### src/rtl/soldier_pkg.sv
// Shared encodings and defaults for the foot-soldier controller.
package soldier_pkg;

    localparam int STATE_W = 3;

    typedef enum logic [STATE_W-1:0] {
        S_IDLE = 3'd0,
        S_MOVE = 3'd1,
        S_STOP = 3'd2,
        S_ATK  = 3'd3,
        S_DEAD = 3'd4
    } state_t;

    localparam int DEF_W        = 10;
    localparam int DEF_STEP     = 1;
    localparam int DEF_MOVE_DIV = 1;
    localparam int DEF_WAIT_CYC = 8;
    localparam int DEF_ATK_CYC  = 8;
    localparam int DEF_HP_W     = 4;
    localparam int DEF_HP_MAX   = 10;

    function automatic int max3(int a, int b, int c);
        int m;
        m = (a > b) ? a : b;
        return (m > c) ? m : c;
    endfunction

endpackage

### src/rtl/soldier_unit_phase_counter.sv
// Shared phase counter: flags count == max-1, then wraps to zero.
module phase_counter #(
    parameter int CW = 4
) (
    input  logic          clk,
    input  logic          rst,
    input  logic          clr,
    input  logic          en,
    input  logic [CW-1:0] max,
    output logic          flag
);

    logic [CW-1:0] count;

    assign flag = (count == max - 1'b1);

    always_ff @(posedge clk) begin
        if (rst || clr) begin
            count <= '0;
        end else if (en) begin
            count <= flag ? '0 : count + 1'b1;
        end
    end

endmodule

### src/rtl/soldier_unit.sv
// Foot-soldier controller: walk, wait/attack cadence, damage and death.
module soldier_unit
    import soldier_pkg::*;
#(
    parameter int W        = DEF_W,
    parameter int STEP     = DEF_STEP,
    parameter int MOVE_DIV = DEF_MOVE_DIV,
    parameter int WAIT_CYC = DEF_WAIT_CYC,
    parameter int ATK_CYC  = DEF_ATK_CYC,
    parameter int HP_W     = DEF_HP_W,
    parameter int HP_MAX   = DEF_HP_MAX
) (
    input  logic               clk,
    input  logic               rst,
    input  logic               valid,
    input  logic               dir,
    input  logic [W-1:0]       left_bound,
    input  logic [W-1:0]       right_bound,
    input  logic               block,
    input  logic               hit,
    input  logic [HP_W-1:0]    dmg,
    output logic [W-1:0]       pos_h,
    output logic [STATE_W-1:0] state_o,
    output logic [HP_W-1:0]    hp,
    output logic               atk_strobe,
    output logic               alive
);

    localparam int CMAX = max3(MOVE_DIV, WAIT_CYC, ATK_CYC);
    localparam int CW   = $clog2(CMAX + 1);

    state_t        state, nxt;
    logic [W-1:0]  nxt_pos, spawn;
    logic [W:0]    ahead, back_lim;
    logic [HP_W-1:0] nhp;
    logic          active, lethal, flag;
    logic          cnt_en, cnt_clr, sync_rst;
    logic [CW-1:0] cnt_max;

    assign sync_rst = rst || !valid;
    assign state_o  = state;
    assign alive    = (state != S_DEAD);

    always_comb begin
        spawn    = dir ? left_bound : right_bound;
        ahead    = {1'b0, pos_h} + (W+1)'(STEP);
        back_lim = {1'b0, left_bound} + (W+1)'(STEP);
        active   = (state == S_MOVE) || (state == S_STOP) || (state == S_ATK);
        nhp      = (hp > dmg) ? hp - dmg : '0;
        lethal   = hit && active && (nhp == '0);
        nxt      = state;
        nxt_pos  = pos_h;
        cnt_en   = 1'b0;
        cnt_max  = CW'(1);
        case (state)
            S_IDLE: begin
                nxt     = S_MOVE;
                nxt_pos = spawn;
            end
            S_MOVE: begin
                cnt_en  = !block;
                cnt_max = CW'(MOVE_DIV);
                if (!block && flag) begin
                    if (dir) begin
                        if (ahead < {1'b0, right_bound}) begin
                            nxt_pos = ahead[W-1:0];
                        end else begin
                            nxt_pos = right_bound;
                            nxt     = S_STOP;
                        end
                    end else begin
                        if ({1'b0, pos_h} > back_lim) begin
                            nxt_pos = pos_h - W'(STEP);
                        end else begin
                            nxt_pos = left_bound;
                            nxt     = S_STOP;
                        end
                    end
                end
            end
            S_STOP: begin
                cnt_en  = 1'b1;
                cnt_max = CW'(WAIT_CYC);
                if (flag) nxt = S_ATK;
            end
            S_ATK: begin
                cnt_en  = 1'b1;
                cnt_max = CW'(ATK_CYC);
                if (flag) nxt = S_STOP;
            end
            default: ;
        endcase
        // A lethal hit wins over any step or phase change this cycle
        if (lethal) begin
            nxt     = S_DEAD;
            nxt_pos = pos_h;
        end
        cnt_clr = (nxt != state);
    end

    phase_counter #(.CW(CW)) u_phase (
        .clk  (clk),
        .rst  (sync_rst),
        .clr  (cnt_clr),
        .en   (cnt_en),
        .max  (cnt_max),
        .flag (flag)
    );

    always_ff @(posedge clk) begin
        if (sync_rst) begin
            state      <= S_IDLE;
            pos_h      <= spawn;
            hp         <= HP_W'(HP_MAX);
            atk_strobe <= 1'b0;
        end else begin
            state      <= nxt;
            pos_h      <= nxt_pos;
            atk_strobe <= (state == S_STOP) && (nxt == S_ATK);
            if (hit && active) hp <= nhp;
        end
    end

endmodule

### config.mk
export PLATFORM = ihp-sg13g2
export DESIGN_NAME = soldier_unit
export DESIGN_NICKNAME = d
export VERILOG_FILES = /design/src/rtl/soldier_pkg.sv /design/src/rtl/soldier_unit_phase_counter.sv /design/src/rtl/soldier_unit.sv
export SDC_FILE = /design/constraint.sdc
export NUM_CORES = 1
export LEC_CHECK = 0
export BUFFER_PORTS_ARGS = -buffer_cell sg13g2_buf_2
export CORE_UTILIZATION = 64
export DETAILED_ROUTE_END_ITERATION = 6
export PLACE_DENSITY = 0.87
export SETUP_SLACK_MARGIN = 0.1
export SLEW_MARGIN = 10
export SYNTH_ARGS = -nofsm -noshare
export SYNTH_HDL_FRONTEND = slang
export SYNTH_SLANG_ARGS = --single-unit
export TNS_END_PERCENT = 5
### constraint.sdc
create_clock -name clk -period 5.2 [get_ports clk]
set_input_delay 0.78 -clock clk [delete_from_list [all_inputs] [get_ports clk]]
set_output_delay 0.78 -clock clk [all_outputs]
set_load 0.01 [all_outputs]
# Word level (Yosys, flattened, before mapping)
# Cells that the tools add are included.
dict set report word_totals {
  input_bits 30
  regBits 22
  elab_cells 58
  output_inout_bits 19
}
dict set report op_classes {
  addsub 6
  n_lt_le_gt_ge 3
  n_eq_ne 9
  n_reduce_logical 15
  mux 20
}
# cell n
set op_table {}
lappend op_table {{$mux 10} 7}
lappend op_table {{$add 10x1->11 const B} 2}
lappend op_table {{$mux 3} 7}
lappend op_table {{$pmux 10 s2} 1}
lappend op_table {{$mux 4} 3}
lappend op_table {{$pmux 3 s4} 1}
lappend op_table {{$gt 10x11->1} 1}
lappend op_table {{$lt 11x10->1} 1}
lappend op_table {{$sub 10x1->10 const B} 1}
lappend op_table {{$eq 3x2->1 const B} 3}
lappend op_table {{$add 4x1->4 const B} 1}
lappend op_table {{$eq 4x4->1} 1}
lappend op_table {{$gt 4x4->1} 1}
lappend op_table {{$logic_and 1x1->1} 4}
lappend op_table {{$logic_not 4->1} 1}
lappend op_table {{$logic_or 1x1->1} 4}
lappend op_table {{$sub 4x1->4 const B} 1}
lappend op_table {{$sub 4x4->4} 1}
lappend op_table {{$eq 3x1->1 const B} 1}
lappend op_table {{$logic_not 3->1} 1}
lappend op_table {{$ne 3x1->1 const B} 1}
lappend op_table {{$ne 3x3->1} 1}
lappend op_table {{$ne 3x3->1 const B} 1}
lappend op_table {{$reduce_and 3->1} 1}
lappend op_table {{5 further kinds} 6}

# Longest topological paths before layout
# Gate-level depths: netlist (run 1).
dict set report logic_depth {
  word_depth 11
  ltp_mapped 14
  ltp_nobuf 10
}

# Hierarchy
# From an unflattened synthesis (run 1), not the netlist that was laid out.
dict set report unflattened {
  cells_unflattened 420
  area_unflattened_um2 5254.3
}
# module instances area_each_um2 seq_area_each_um2 cells_per_inst
set modules_own_cells {}
lappend modules_own_cells {soldier_unit 1 4697.4 881.8 380}
lappend modules_own_cells {phase_counter 1 556.9 196.0 40}

# Worst setup path after synthesis (run 1)
# No wires, ideal clock.
dict set report synth_timing {
  path_kind {in2reg}
  startpoint {input left_bound[3]}
  endpoint {register pos_h[1]}
  setup_time_ps 117
  cell_stages 13
  required_ps 5083
  t_arrival_ps 2124
  slack_ps 2959
  path_cell_list {buf_8 and4_1 buf_8 nand2_2 a221oi_1 and2_1 o21ai_1 nand3_1 nand4_1 buf_4 nor2b_1 o21ai_1 a21o_1}
}
dict set report synth_between {
  elab_chain_cells 8
}
# element line
set synth_lines {}
lappend synth_lines {{start: declaration} soldier_unit.sv:17} ;# input logic [W-1:0] left_bound,
lappend synth_lines {{$add 10x1->11} soldier_unit.sv:47} ;# back_lim = {1'b0, left_bound} + (W+1)'(STEP);
lappend synth_lines {{$gt 10x11->1} soldier_unit.sv:72} ;# if ({1'b0, pos_h} > back_lim) begin
lappend synth_lines {{$mux 10} soldier_unit.sv:72}
lappend synth_lines {{$mux 10} soldier_unit.sv:64} ;# if (dir) begin
lappend synth_lines {{$mux 10} soldier_unit.sv:63} ;# if (!block && flag) begin
lappend synth_lines {{$pmux 10 s2} soldier_unit.sv:55} ;# case (state)
lappend synth_lines {{$mux 10} soldier_unit.sv:94} ;# if (lethal) begin
lappend synth_lines {{$mux 10} soldier_unit.sv:111} ;# if (sync_rst) begin
lappend synth_lines {{end signal: assignment} soldier_unit.sv:113} ;# pos_h <= spawn;
lappend synth_lines {{end signal: assignment} soldier_unit.sv:118} ;# pos_h <= nxt_pos;
lappend synth_lines {{end: declaration} soldier_unit.sv:22} ;# output logic [W-1:0] pos_h,
# No other way between the ends. The select of a mux whose other input is x is not followed.
# A chain may end at the register's enable or synchronous reset.

# Final worst setup path (run 1)
dict set report layout_timing {
  startpoint {input left_bound[2]}
  endpoint {register pos_h[2]}
}
dict set report layout_between {
  elab_chain_cells 8
  elab_cells_between_ends 9
  cone_classes {1 x add/sub; 1 x order compare; 7 x mux}
}
# element line
set layout_lines {}
lappend layout_lines {{$add 10x1->11} soldier_unit.sv:47}
lappend layout_lines {{$gt 10x11->1} soldier_unit.sv:72}
lappend layout_lines {{$mux 10} soldier_unit.sv:72}
lappend layout_lines {{$mux 10} soldier_unit.sv:64}
lappend layout_lines {{$mux 10} soldier_unit.sv:63}
lappend layout_lines {{$pmux 10 s2} soldier_unit.sv:55}
lappend layout_lines {{$mux 10} soldier_unit.sv:94}
lappend layout_lines {{$mux 10 *} soldier_unit.sv:111}
# Mark *: on every way between the ends. The rest lies on a longest branch, timed or not. The select of a mux whose other input is x is not followed.

==> results of run 1 <==
## per-layer routing
layer	GRT usage [%]	vias to the layer above	share of wire (%)
Metal1	-	1577	-
Metal2	24.2	1362	50
Metal3	14.2	100	44
Metal4	0.216	0	6.2
Metal5	0	-	0
## Yosys cell counts (all sizes together), types with 10 or more instances
master  number  area (um2)
a21oi       37         336
o21ai       59         535
nor2b       18         163
nand2b      31         281
nor2        30         218
inv         22         120
buf         37         455
xnor2       10         145
nand2       29         214
mux2        12         218
nor3        12         109
dfrbpq      22        1080
a221oi      14         203
nand3       22         200
## cell usage in the layout, fill, tap and decap left out
master    count
o21ai_1      59
buf_2        48
a21oi_1      37
nand2b_1     31
nor2_1       30
nand2_1      28
buf_1        26
inv_1        24
nand3_1      22
dfrbpq_1     22
tiehi        22
nor2b_1      18
a221oi_1     14
nor3_1       12
mux2_1       12
xnor2_1      10
and2_1        9
xor2_1        8
nand4_1       7
and3_1        7
a21o_1        7
nand3b_1      6
a22oi_1       6
buf_4         5
and4_1        3
nor4_1        3
or3_1         2
or2_1         2
and3_2        1
nand2_2       1
## report_power, final
group	switching, W	total (W)	internal (W)
Sequential	0.00000988	0.000246	0.000236
Clock	0.0000421	0.0000789	0.0000367
Combinational	0.000103	0.000180	0.0000774
Total	0.000155	0.000505	0.000350
## registers in the layout (all words and copies together) (netlist names)
signal         count
pos_h             10
state_o            3
atk_strobe         1
hp                 4
u_phase.count      4
## final cells by class
| cell class | count | share of cell area, % |
|---|---|---|
| multi-input cells | 335 | 61.9 |
| flip-flops and latches | 22 | 19.9 |
| repair buffers | 74 | 11.5 |
| tie cells | 22 | 2.95 |
| inverters | 22 | 2.21 |
| clock buffers | 5 | 1.34 |
| clock inverters | 2 | 0.201 |
## worst max-delay path, cell delays in order
cell,delay (ps)
buf_2,100
nand4_1,280
a21o_1,180
a221oi_1,130
and2_1,120
o21ai_1,100
nand4_1,70
nand4_1,330
buf_1,240
mux2_1,170
a221oi_1,160
a21oi_1,90
## worst min path at each step
stage	start	endpoint	slack, ps	depth (start not counted)
2_1_floorplan	u_phase.count[3]	u_phase.count[3]	310	2
3_3_place_gp	hp[2]	hp[2]	310	2
3_5_place_dp	hp[2]	hp[2]	320	2
4_1_cts	hp[2]	hp[2]	340	2
5_1_grt	hp[3]	hp[3]	360	1
6_report	hp[2]	hp[2]	330	2
## through the flow
| stage | power (W) | hold slack, ps | setup WS [ps] | area, um2 |
|---|---|---|---|---|
| global placement | 0.000419 | 315 | 2460 | 5330 |
| detailed placement | 0.000425 | 322 | 2360 | 5330 |
| CTS | 0.000503 | 335 | 2570 | 5410 |
| finish | 0.000505 | 333 | 2530 | 5410 |
| floorplan | 0.000392 | 308 | 2960 | 5160 |
| global route | 0.000533 | 355 | 2370 | 5410 |
## logic make-up (layout without fill, tap and decap cells)
group / Yosys count / after routing / share of synthesized area [%]
simple gates: 182 / 182 / 32.8
mux: 12 / 12 / 4.35
other cells: 1 / 22 / 0.145
compound gates: 123 / 123 / 24.5
buf+inv: 59 / 103 / 11.5
flops: 22 / 22 / 21.5
xor+xnor: 18 / 18 / 5.22
==> flow_metrics.py, run 1 <==
metrics = {
    "status": {
        "outcome": "finished clean",
    },
    "synth": {
        "number_of_standard_cells_after_synthesis": 417,
        "yosys_most_used_dff": "dfrbpq_1",
        "yosysUniqueCellTypes": 31,
        "netlist_area_um2": 5010,
        "synth-warning-count": 1,
        "seq_area_frac_synth_pct": 21.5,
        "synth_seq_cells": 22,
        "synth.avg_cell_area_um2": 12.0,
    },
    "clock_network": {
        "cts-buffers-inserted": 5,
        "ctsRootBufferMaster": "buf_4",
        "clock_slew_seen_by_the_registers_of_the_worst_setup_and_hold_paths_ps": 50,
        "cts_hold_buffers": 0,
        "htreeDepth": 2,
        "clock-sinks": 22,
        "clockBufferDepth": 2,
        "cts_tree": "built",
        "post-cts-setup-buffer-count": 0,
        "insertion_delay_ps": 200,
        "cts.repair.resized": 0,
    },
    "drt": {
        "detail_route.wl_per_cell_um": 21.8,
        "wl_metal2_um": 5260,
        "metal4WireLength_um": 655,
        "drt-initial-drc-count": 181,
        "drt_pre_antenna_iters": 4,
        "total_length_of_routed_metal3_wires_um": 4610,
        "num_vias": 3039,
        "antenna_violating_nets_post_route": 0,
        "drt-vias-per-instance": 6.30,
        "wirelength_um": 10500,
        "drc": 0,
    },
    "grt": {
        "grt_overflow": 0,
        "grt_first_pass_wirelength_um": 16900,
        "antenna_found_initial": 0,
        "overall_routing_resource_usage_pct": 9.32,
        "largest_net_degree_at_the_start_of_global_routing": 9,
        "grt_pass1_vias": 2976,
    },
    "placement": {
        "place_inst": 475,
        "gpl.final_weighted_congestion": 0.513,
        "detail_placement_hpwl_um": 8430,
        "port-buffer-count": 48,
    },
    "setup_path": {
        "reg2regPathDepth": 12,
        "worst_ep_required_time_ps": 5280,
        "worstSetupStartpoint": "left_bound[2]",
        "cp-start-kind": "input port",
        "critical_path_class": "in2reg",
        "r2r_setup_slack_ps": 2840,
        "worst_setup_end_kind": "register",
        "capturing_element_of_the_worst_setup_path": "pos_h[2]",
        "crit_reg_reg_endpoint": "pos_h[2]",
        "critical_path_peak_fanout": 8,
        "timing.rr.start": "pos_h[0]",
        "critical_path_arrival_ps": 2750,
    },
    "timing": {
        "timing.max_slew.rel_slack_pct": 84.6,
        "worst_slew_pin_slew_ps": 387,
        "setup_viol": 0,
        "grt_setup_unrepaired": "no",
        "fanout_violations": 0,
        "tns_ps": 0,
        "layout_worst_path_cycle_share_pct": 51.3,
        "maxClockFrequency_mhz": 375,
        "drv_slew": 0,
        "clock-skew-final_ps": 2.62,
        "finalWorstPathRequiredPeriod_ps": 2670,
        "finalHoldViolations": 0,
    },
    "floorplanning": {
        "row_count": 23,
        "ports": 49,
        "die_height_um": 123,
        "core_area_um2": 7640,
        "initial_utilization_pct": 65.6,
        "tap_cells": 0,
        "die_ar_um2": 15200,
        "die_w_um": 123,
    },
    "layout": {
        "ff_latch_area_um2": 1080,
        "final_cell_count_no_fill": 482,
        "finalCoreUtilization_pct": 70.9,
        "synthToLayoutAreaGrowth_pct": 8.08,
        "diodes": 0,
        "drive_gt1_share_pct": 11.4,
        "multi_input_comb_area_um2": 3350,
        "nNetsFinal": 512,
        "fill_cells": 409,
    },
    "job": {
        "drv_cap": 0,
    },
    "pwr": {
        "power.static_leakage_nw": 164,
        "ir_worst_vdd_mv": 1.14,
        "power.density_nw_per_um2": 93.3,
    },
    "worst_hold_path": {
        "hold_path.class": "reg2reg",
    },
}
No activity file was read; power rests on OpenSTA's default activity.
==> run 2, diff against run 1 <==
Settings changed: CORE_UTILIZATION 64 to 54, PLACE_DENSITY 0.87 to 0.78.
Clock period 5.2 ns to 2.2 ns, I/O delays scaled along.
==> flow_metrics.py, run 2 (synthesis results as in run 1) <==
metrics = {
    "drt": {
        "total_length_of_routed_metal3_wires_um": 4440,
        "wl_metal2_um": 5630,
        "drt-initial-drc-count": 283,
        "detail_route.wl_per_cell_um": 21.3,
        "drt_pre_antenna_iters": 4,
        "metal4WireLength_um": 501,
        "num_vias": 3036,
        "wirelength_um": 10600,
        "antenna_violating_nets_post_route": 0,
        "drc": 0,
        "drt-vias-per-instance": 6.11,
    },
    "timing": {
        "worst_slew_pin_slew_ps": 329,
        "setup_viol": 0,
        "finalWorstPathRequiredPeriod_ps": 1980,
        "finalHoldViolations": 0,
        "maxClockFrequency_mhz": 505,
        "layout_worst_path_cycle_share_pct": 89.9,
        "timing.max_slew.rel_slack_pct": 86.9,
        "tns_ps": 0,
        "fanout_violations": 0,
        "drv_slew": 0,
        "clock-skew-final_ps": 13.6,
        "grt_setup_unrepaired": "yes",
    },
    "placement": {
        "detail_placement_hpwl_um": 8430,
        "port-buffer-count": 48,
        "placedInstanceArea_um2": 5400,
        "gpl.final_weighted_congestion": 0.484,
    },
    "setup_path": {
        "path_delay_family": "simple AND/OR/NAND/NOR gates",
        "critical_path_class": "in2reg",
        "cp-start-kind": "input port",
        "crit_path_max_incr_delay_ps": 260,
        "worst_ep_required_time_ps": 2260,
        "number_of_buffer_and_inverter_instances_along_the_worst_setup_path": 2,
        "crit_path_cell_trace": "buf_2, and4_1, nand2_2, a221oi_1, and2_1, o21ai_1, nand3_1, nand4_1, buf_1, mux2_1, nand2b_1, a21oi_1",
        "slowest_stage": "and4_1",
        "critical_path_peak_fanout": 8,
        "critical_path_arrival_ps": 2040,
        "worst_setup_end_kind": "register",
    },
    "clock_network": {
        "clock_slew_seen_by_the_registers_of_the_worst_setup_and_hold_paths_ps": 50,
        "clockBufferDepth": 2,
        "clock-sinks": 22,
        "cts_tree": "built",
        "insertion_delay_ps": 200,
        "ctsRootBufferMaster": "buf_4",
        "cts-buffers-inserted": 5,
        "htreeDepth": 2,
    },
    "layout": {
        "drive_gt1_share_pct": 12.3,
        "synthToLayoutAreaGrowth_pct": 10.5,
        "layout_top_registers": "pos_h x10, hp x4, u_phase.count x4",
        "largest_reg_flops": 10,
        "nNetsFinal": 527,
        "postLayoutCellArea_um2": 5530,
        "most-common-layout-cells": "o21ai_1 (59), buf_2 (54), a21oi_1 (37)",
        "diodes": 0,
        "registers.top_by_ff_count": "pos_h",
        "layout.cells.most_common": "o21ai_1",
    },
    "floorplanning": {
        "die_ar_um2": 17200,
        "die_w_um": 131,
        "die_height_um": 131,
        "ports": 49,
        "core_area_um2": 9070,
        "tap_cells": 0,
        "row_count": 25,
        "initial_utilization_pct": 55.2,
    },
    "grt": {
        "antenna_found_initial": 0,
        "grt_pass1_vias": 2955,
        "grt_first_pass_wirelength_um": 16900,
        "largest_net_degree_at_the_start_of_global_routing": 9,
        "groute.layer.metal2.usage_pct": 22.1,
        "overall_routing_resource_usage_pct": 8.30,
        "metal4_track_demand_over_resource_in_global_routing_pct": 0,
        "gr-max-usage-layer": "Metal2",
        "grt_overflow": 0,
        "globalRoutemetal3Util_pct": 12.4,
    },
    "pwr": {
        "power.density_nw_per_um2": 218,
        "power.static_leakage_nw": 242,
        "switchingPower_w": 0.000364,
        "ir_worst_vdd_mv": 1.70,
        "combinationalPowerShare_pct": 36.5,
        "clock_power_share_pct": 15.3,
        "power.switching_fraction_pct": 30.1,
        "power.sequential.fraction_pct": 48.2,
        "internal_power_w": 0.000843,
    },
    "status": {
        "outcome": "finished clean",
    },
    "worst_hold_path": {
        "hold_path.class": "reg2reg",
    },
    "job": {
        "drv_cap": 0,
    },
}
[run 2: per-stage QoR]
step | hold WS (ps) | cells | utilization, % | setup slack [ps] | total power, W
after global placement | 316 | 484 | 59.5 | 160 | 0.00100
after CTS | 333 | 491 | 60.4 | 122 | 0.00119
after detailed placement | 320 | 484 | 59.5 | 59.7 | 0.00101
after floorplan | 308 | 438 | - | 409 | 0.000926
after global routing | 357 | 497 | 61.0 | 56.7 | 0.00128
final | 333 | 497 | 61.0 | 221 | 0.00121
[run 2: worst paths after layout]
| kind | from | end | slack [ps] | depth (start not counted) |
|---|---|---|---|---|
| worst min register to register | hp[2] | hp[2] | 330 | 2 |
| worst min-delay path | hp[2] | hp[2] | 330 | 2 |
| worst max-delay path | left_bound[2] | pos_h[8] | 220 | 12 |
| worst max register to register | pos_h[2] | pos_h[4] | 220 | 15 |
[run 2: power by group through the flow]
stage          logic (W)  clock network [W]  registers, W
2_1_floorplan   0.000346                  0      0.000580
3_3_place_gp    0.000412                  0      0.000588
3_5_place_dp    0.000419                  0      0.000589
4_1_cts         0.000421           0.000192      0.000582
5_1_grt         0.000486           0.000207      0.000585
6_report        0.000440           0.000185      0.000582
[run 2: layout make-up]
| class | instances | area (um2) |
|---|---|---|
| Tie cell | 22 | 160 |
| Multi-Input combinational cell | 335 | 3350 |
| Clock buffer | 5 | 72.6 |
| Inverter | 22 | 120 |
| Clock inverter | 2 | 10.9 |
| Fill cell | 531 | 3540 |
| Sequential cell | 22 | 1080 |
| Timing Repair Buffer | 89 | 744 |
[run 2: tightest hold or removal path: stages, from the launching register on]
cell and delay [ps]:
dfrbpq_1 210, nand2_1 40, a21oi_1 50
[run 2: per-layer routing]
metal | up-vias | part of all wire, %
Metal1 | 1599 | -
Metal2 | 1350 | 53
Metal3 | 87 | 42
Metal4 | 0 | 4.7
Metal5 | - | 0
[run 2: timing repair]
action	in CTS	in global routing
hold buffers	0	0
endpoints found under the hold margin	0	0
setup endpoints to repair	0	11
resized for setup	0	1
setup buffers	0	6
==> run 3, diff against run 2 <==
--- a/config.mk
+++ b/config.mk
@@ -15,2 +15,3 @@
 export SYNTH_HDL_FRONTEND = slang
+export SYNTH_HIERARCHICAL = 1
 export SYNTH_SLANG_ARGS = --single-unit
--- a/constraint.sdc
+++ b/constraint.sdc
@@ -3,2 +3,2 @@
 set_output_delay 0.33 -clock clk [all_outputs]
-set_load 0.01 [all_outputs]
+set_load 0.1 [all_outputs]
==> flow_metrics.py, run 3 <==
metrics = {
    "clock_network": {
        "cts_hold_buffers": 0,
        "cts-buffers-inserted": 5,
        "clock-sinks": 22,
        "clock_slew_seen_by_the_registers_of_the_worst_setup_and_hold_paths_ps": 50,
        "clockBufferDepth": 2,
        "htreeDepth": 2,
        "insertion_delay_ps": 200,
        "cts_tree": "built",
        "ctsRootBufferMaster": "buf_4",
    },
    "synth": {
        "synth_top_area_cell": "dfrbpq_1",
        "yosysUniqueCellTypes": 36,
        "synth_top_area_share_pct": 20.5,
        "synth.avg_cell_area_um2": 12.5,
        "seq_area_frac_synth_pct": 20.5,
        "number_of_standard_cells_after_synthesis": 420,
        "synth_seq_cells": 22,
        "netlist_area_um2": 5250,
        "netlist_top_cells_count": "o21ai_1 (63), nor2_1 (36), inv_1 (33)",
        "yosys-top-cells-area": "dfrbpq_1 (21%), o21ai_1 (11%), mux2_1 (6.6%)",
        "synth.most_common_cell": "o21ai_1",
        "synth-warning-count": 4,
        "yosys_most_used_dff": "dfrbpq_1",
    },
    "timing": {
        "fanout_violations": 0,
        "grt_setup_unrepaired": "yes",
        "timing.max_slew.rel_slack_pct": 85.0,
        "drv_slew": 0,
        "finalWorstPathRequiredPeriod_ps": 2020,
        "worst_slew_pin_slew_ps": 375,
        "layout_worst_path_cycle_share_pct": 92.0,
        "maxClockFrequency_mhz": 494,
        "final_critical_path_setup_slack_ps": 176,
        "finalHoldViolations": 0,
        "setup_viol": 0,
        "clock-skew-final_ps": 14.5,
    },
    "floorplanning": {
        "tap_cells": 0,
        "die_height_um": 134,
        "ports": 49,
        "die_w_um": 134,
        "die_ar_um2": 17900,
        "row_count": 25,
        "initial_utilization_pct": 56.8,
        "core_area_um2": 9250,
    },
    "layout": {
        "largest_reg_flops": 10,
        "postLayoutCellArea_um2": 5760,
        "fill_cells": 546,
        "finalCoreUtilization_pct": 62.2,
        "diodes": 0,
        "most-common-layout-cells": "o21ai_1 (63), buf_2 (57), inv_1 (33), nor2_1 (33), buf_1 (33)",
        "synthToLayoutAreaGrowth_pct": 9.56,
        "layout_top_registers": "pos_h x10, hp x4, u_phase/count x4",
        "nNetsFinal": 542,
        "registers.top_by_ff_count": "pos_h",
        "layout.cells.most_common": "o21ai_1",
        "drive_gt1_share_pct": 17.0,
    },
    "setup_path": {
        "capturing_element_of_the_worst_setup_path": "u_phase/count[2]",
        "number_of_buffer_and_inverter_instances_along_the_worst_setup_path": 3,
        "worstSetupPathDepth": 15,
        "timing.rr.start": "pos_h[0]",
        "path_delay_family": "compound AO/OA/AOI/OAI gates",
        "reg2regPathDepth": 15,
        "r2r_setup_slack_ps": 180,
        "critical_path_class": "reg2reg",
        "critical_path_peak_fanout": 6,
        "cp-start-kind": "register",
        "worstSetupStartpoint": "pos_h[0]",
        "slowest_stage": "dfrbpq_2",
        "crit_reg_reg_endpoint": "u_phase/count[2]",
        "crit_path_cell_trace": "buf_2, or2_1, o21ai_1, a221oi_1, buf_2, o21ai_1, a21o_1, a221oi_1, o21ai_1, nand2_1, a221oi_1, nor2_2, buf_1, nand4_1, a21oi_1",
        "worst_setup_end_kind": "register",
        "crit_path_max_incr_delay_ps": 220,
        "worst_ep_required_time_ps": 2260,
        "critical_path_arrival_ps": 2080,
    },
    "placement": {
        "port-buffer-count": 48,
        "place_worst_setup_slack_ps": -12.5,
        "detail_placement_hpwl_um": 9180,
        "placedInstanceArea_um2": 5550,
        "gpl.final_weighted_congestion": 0.505,
    },
    "pwr": {
        "power.density_nw_per_um2": 226,
        "ir_worst_vdd_mv": 2.82,
        "power.static_leakage_nw": 238,
    },
    "drt": {
        "drt-initial-drc-count": 308,
        "drt_pre_antenna_iters": 4,
        "num_vias": 3171,
        "antenna_violating_nets_post_route": 0,
        "wirelength_um": 11500,
        "drt-vias-per-instance": 6.18,
        "detail_route.wl_per_cell_um": 22.4,
        "drc": 0,
    },
    "grt": {
        "grt_pass1_vias": 3030,
        "antenna_found_initial": 0,
        "grt_overflow": 0,
        "overall_routing_resource_usage_pct": 8.88,
        "grt_first_pass_wirelength_um": 18400,
        "largest_net_degree_at_the_start_of_global_routing": 9,
    },
    "worst_hold_path": {
        "hold_path.class": "reg2reg",
        "worst_hold_startpoint": "hp[3]",
    },
    "status": {
        "outcome": "finished clean",
    },
    "job": {
        "drv_cap": 0,
    },
}
==> run 3: changes by cell type in the layout (fill, tap and decap cells not counted), sizes merged, moves of 7 or more <==
cell,delta
nor3,+9
mux2,+7
nand2b,-14
inv,+11
nor2,+9
and2,-8
tielo,+9
==> run 3: worst reg2reg max path, delay by kind of cell, from the launching register on <==
kind                   cells  stage delay (ps)
AO/OA/AOI/OAI              8              970
AND/OR/NAND/NOR            4              370
buffers and inverters      3              340
flip-flops                 1              220
==> run 3: how the worst min path moves through the flow <==
stage / end / slack (ps) / cells past startpoint
2_1_floorplan: u_phase/count[3] / 340 / 3
3_3_place_gp: hp[3] / 320 / 1
3_5_place_dp: hp[3] / 320 / 1
4_1_cts: hp[3] / 340 / 1
5_1_grt: hp[3] / 350 / 1
6_report: hp[3] / 340 / 1
==> run 3: area by class of cell <==
| type | count | area (um2) | area share (%) |
|---|---|---|---|
| flip-flops and latches | 22 | 1090 | 19.0 |
| clock buffers | 6 | 79.8 | 1.39 |
| tie cells | 31 | 225 | 3.91 |
| clock inverters | 2 | 10.9 | 0.189 |
| multi-input cells | 329 | 3400 | 59.1 |
| repair buffers | 90 | 764 | 13.3 |
| inverters | 33 | 183 | 3.18 |
==> run 3: where the power goes <==
group / internal (W) / switching, W / total [W]
logic: 0.000195 / 0.000316 / 0.000511
clock network: 0.0000921 / 0.000108 / 0.000200
registers: 0.000560 / 0.0000274 / 0.000588
total: 0.000847 / 0.000451 / 0.00130
==> run 3: metal layers <==
metal / vias to the layer above / wire (um) / global-route usage [%]
Metal1: 1629 / - / -
Metal2: 1411 / 6040 / 23.5
Metal3: 126 / 4840 / 13.2
Metal4: 5 / 583 / 0.105
Metal5: - / 34 / 0
==> run 3: cell families after synthesis <==
| kind of cell | after synthesis | share of synthesized area (%) |
|---|---|---|
| AND/OR/NAND/NOR | 168 | 28.7 |
| AO/OA/AOI/OAI | 122 | 23.4 |
| buffers and inverters | 66 | 14.9 |
| flip-flops | 22 | 20.5 |
| XOR/XNOR | 20 | 5.53 |
| multiplexers | 19 | 6.56 |
| other | 3 | 0.414 |
==> run 3: through the flow <==
stage               hold WS [ps]  setup TNS (ps)  instances  total power [W]
detailed placement           321           -12.5        497          0.00108
global route                 350               0        513          0.00137
CTS                          336               0        505          0.00128
global placement             320               0        497          0.00107
floorplan                    336               0        448          0.00105
finish                       335               0        513          0.00130
==> run 3: timing repair <==
action,4_1_cts,5_1_grt
setup buffers,0,8
resized for setup,1,16
setup endpoints to repair,6,15
pin swaps,0,14
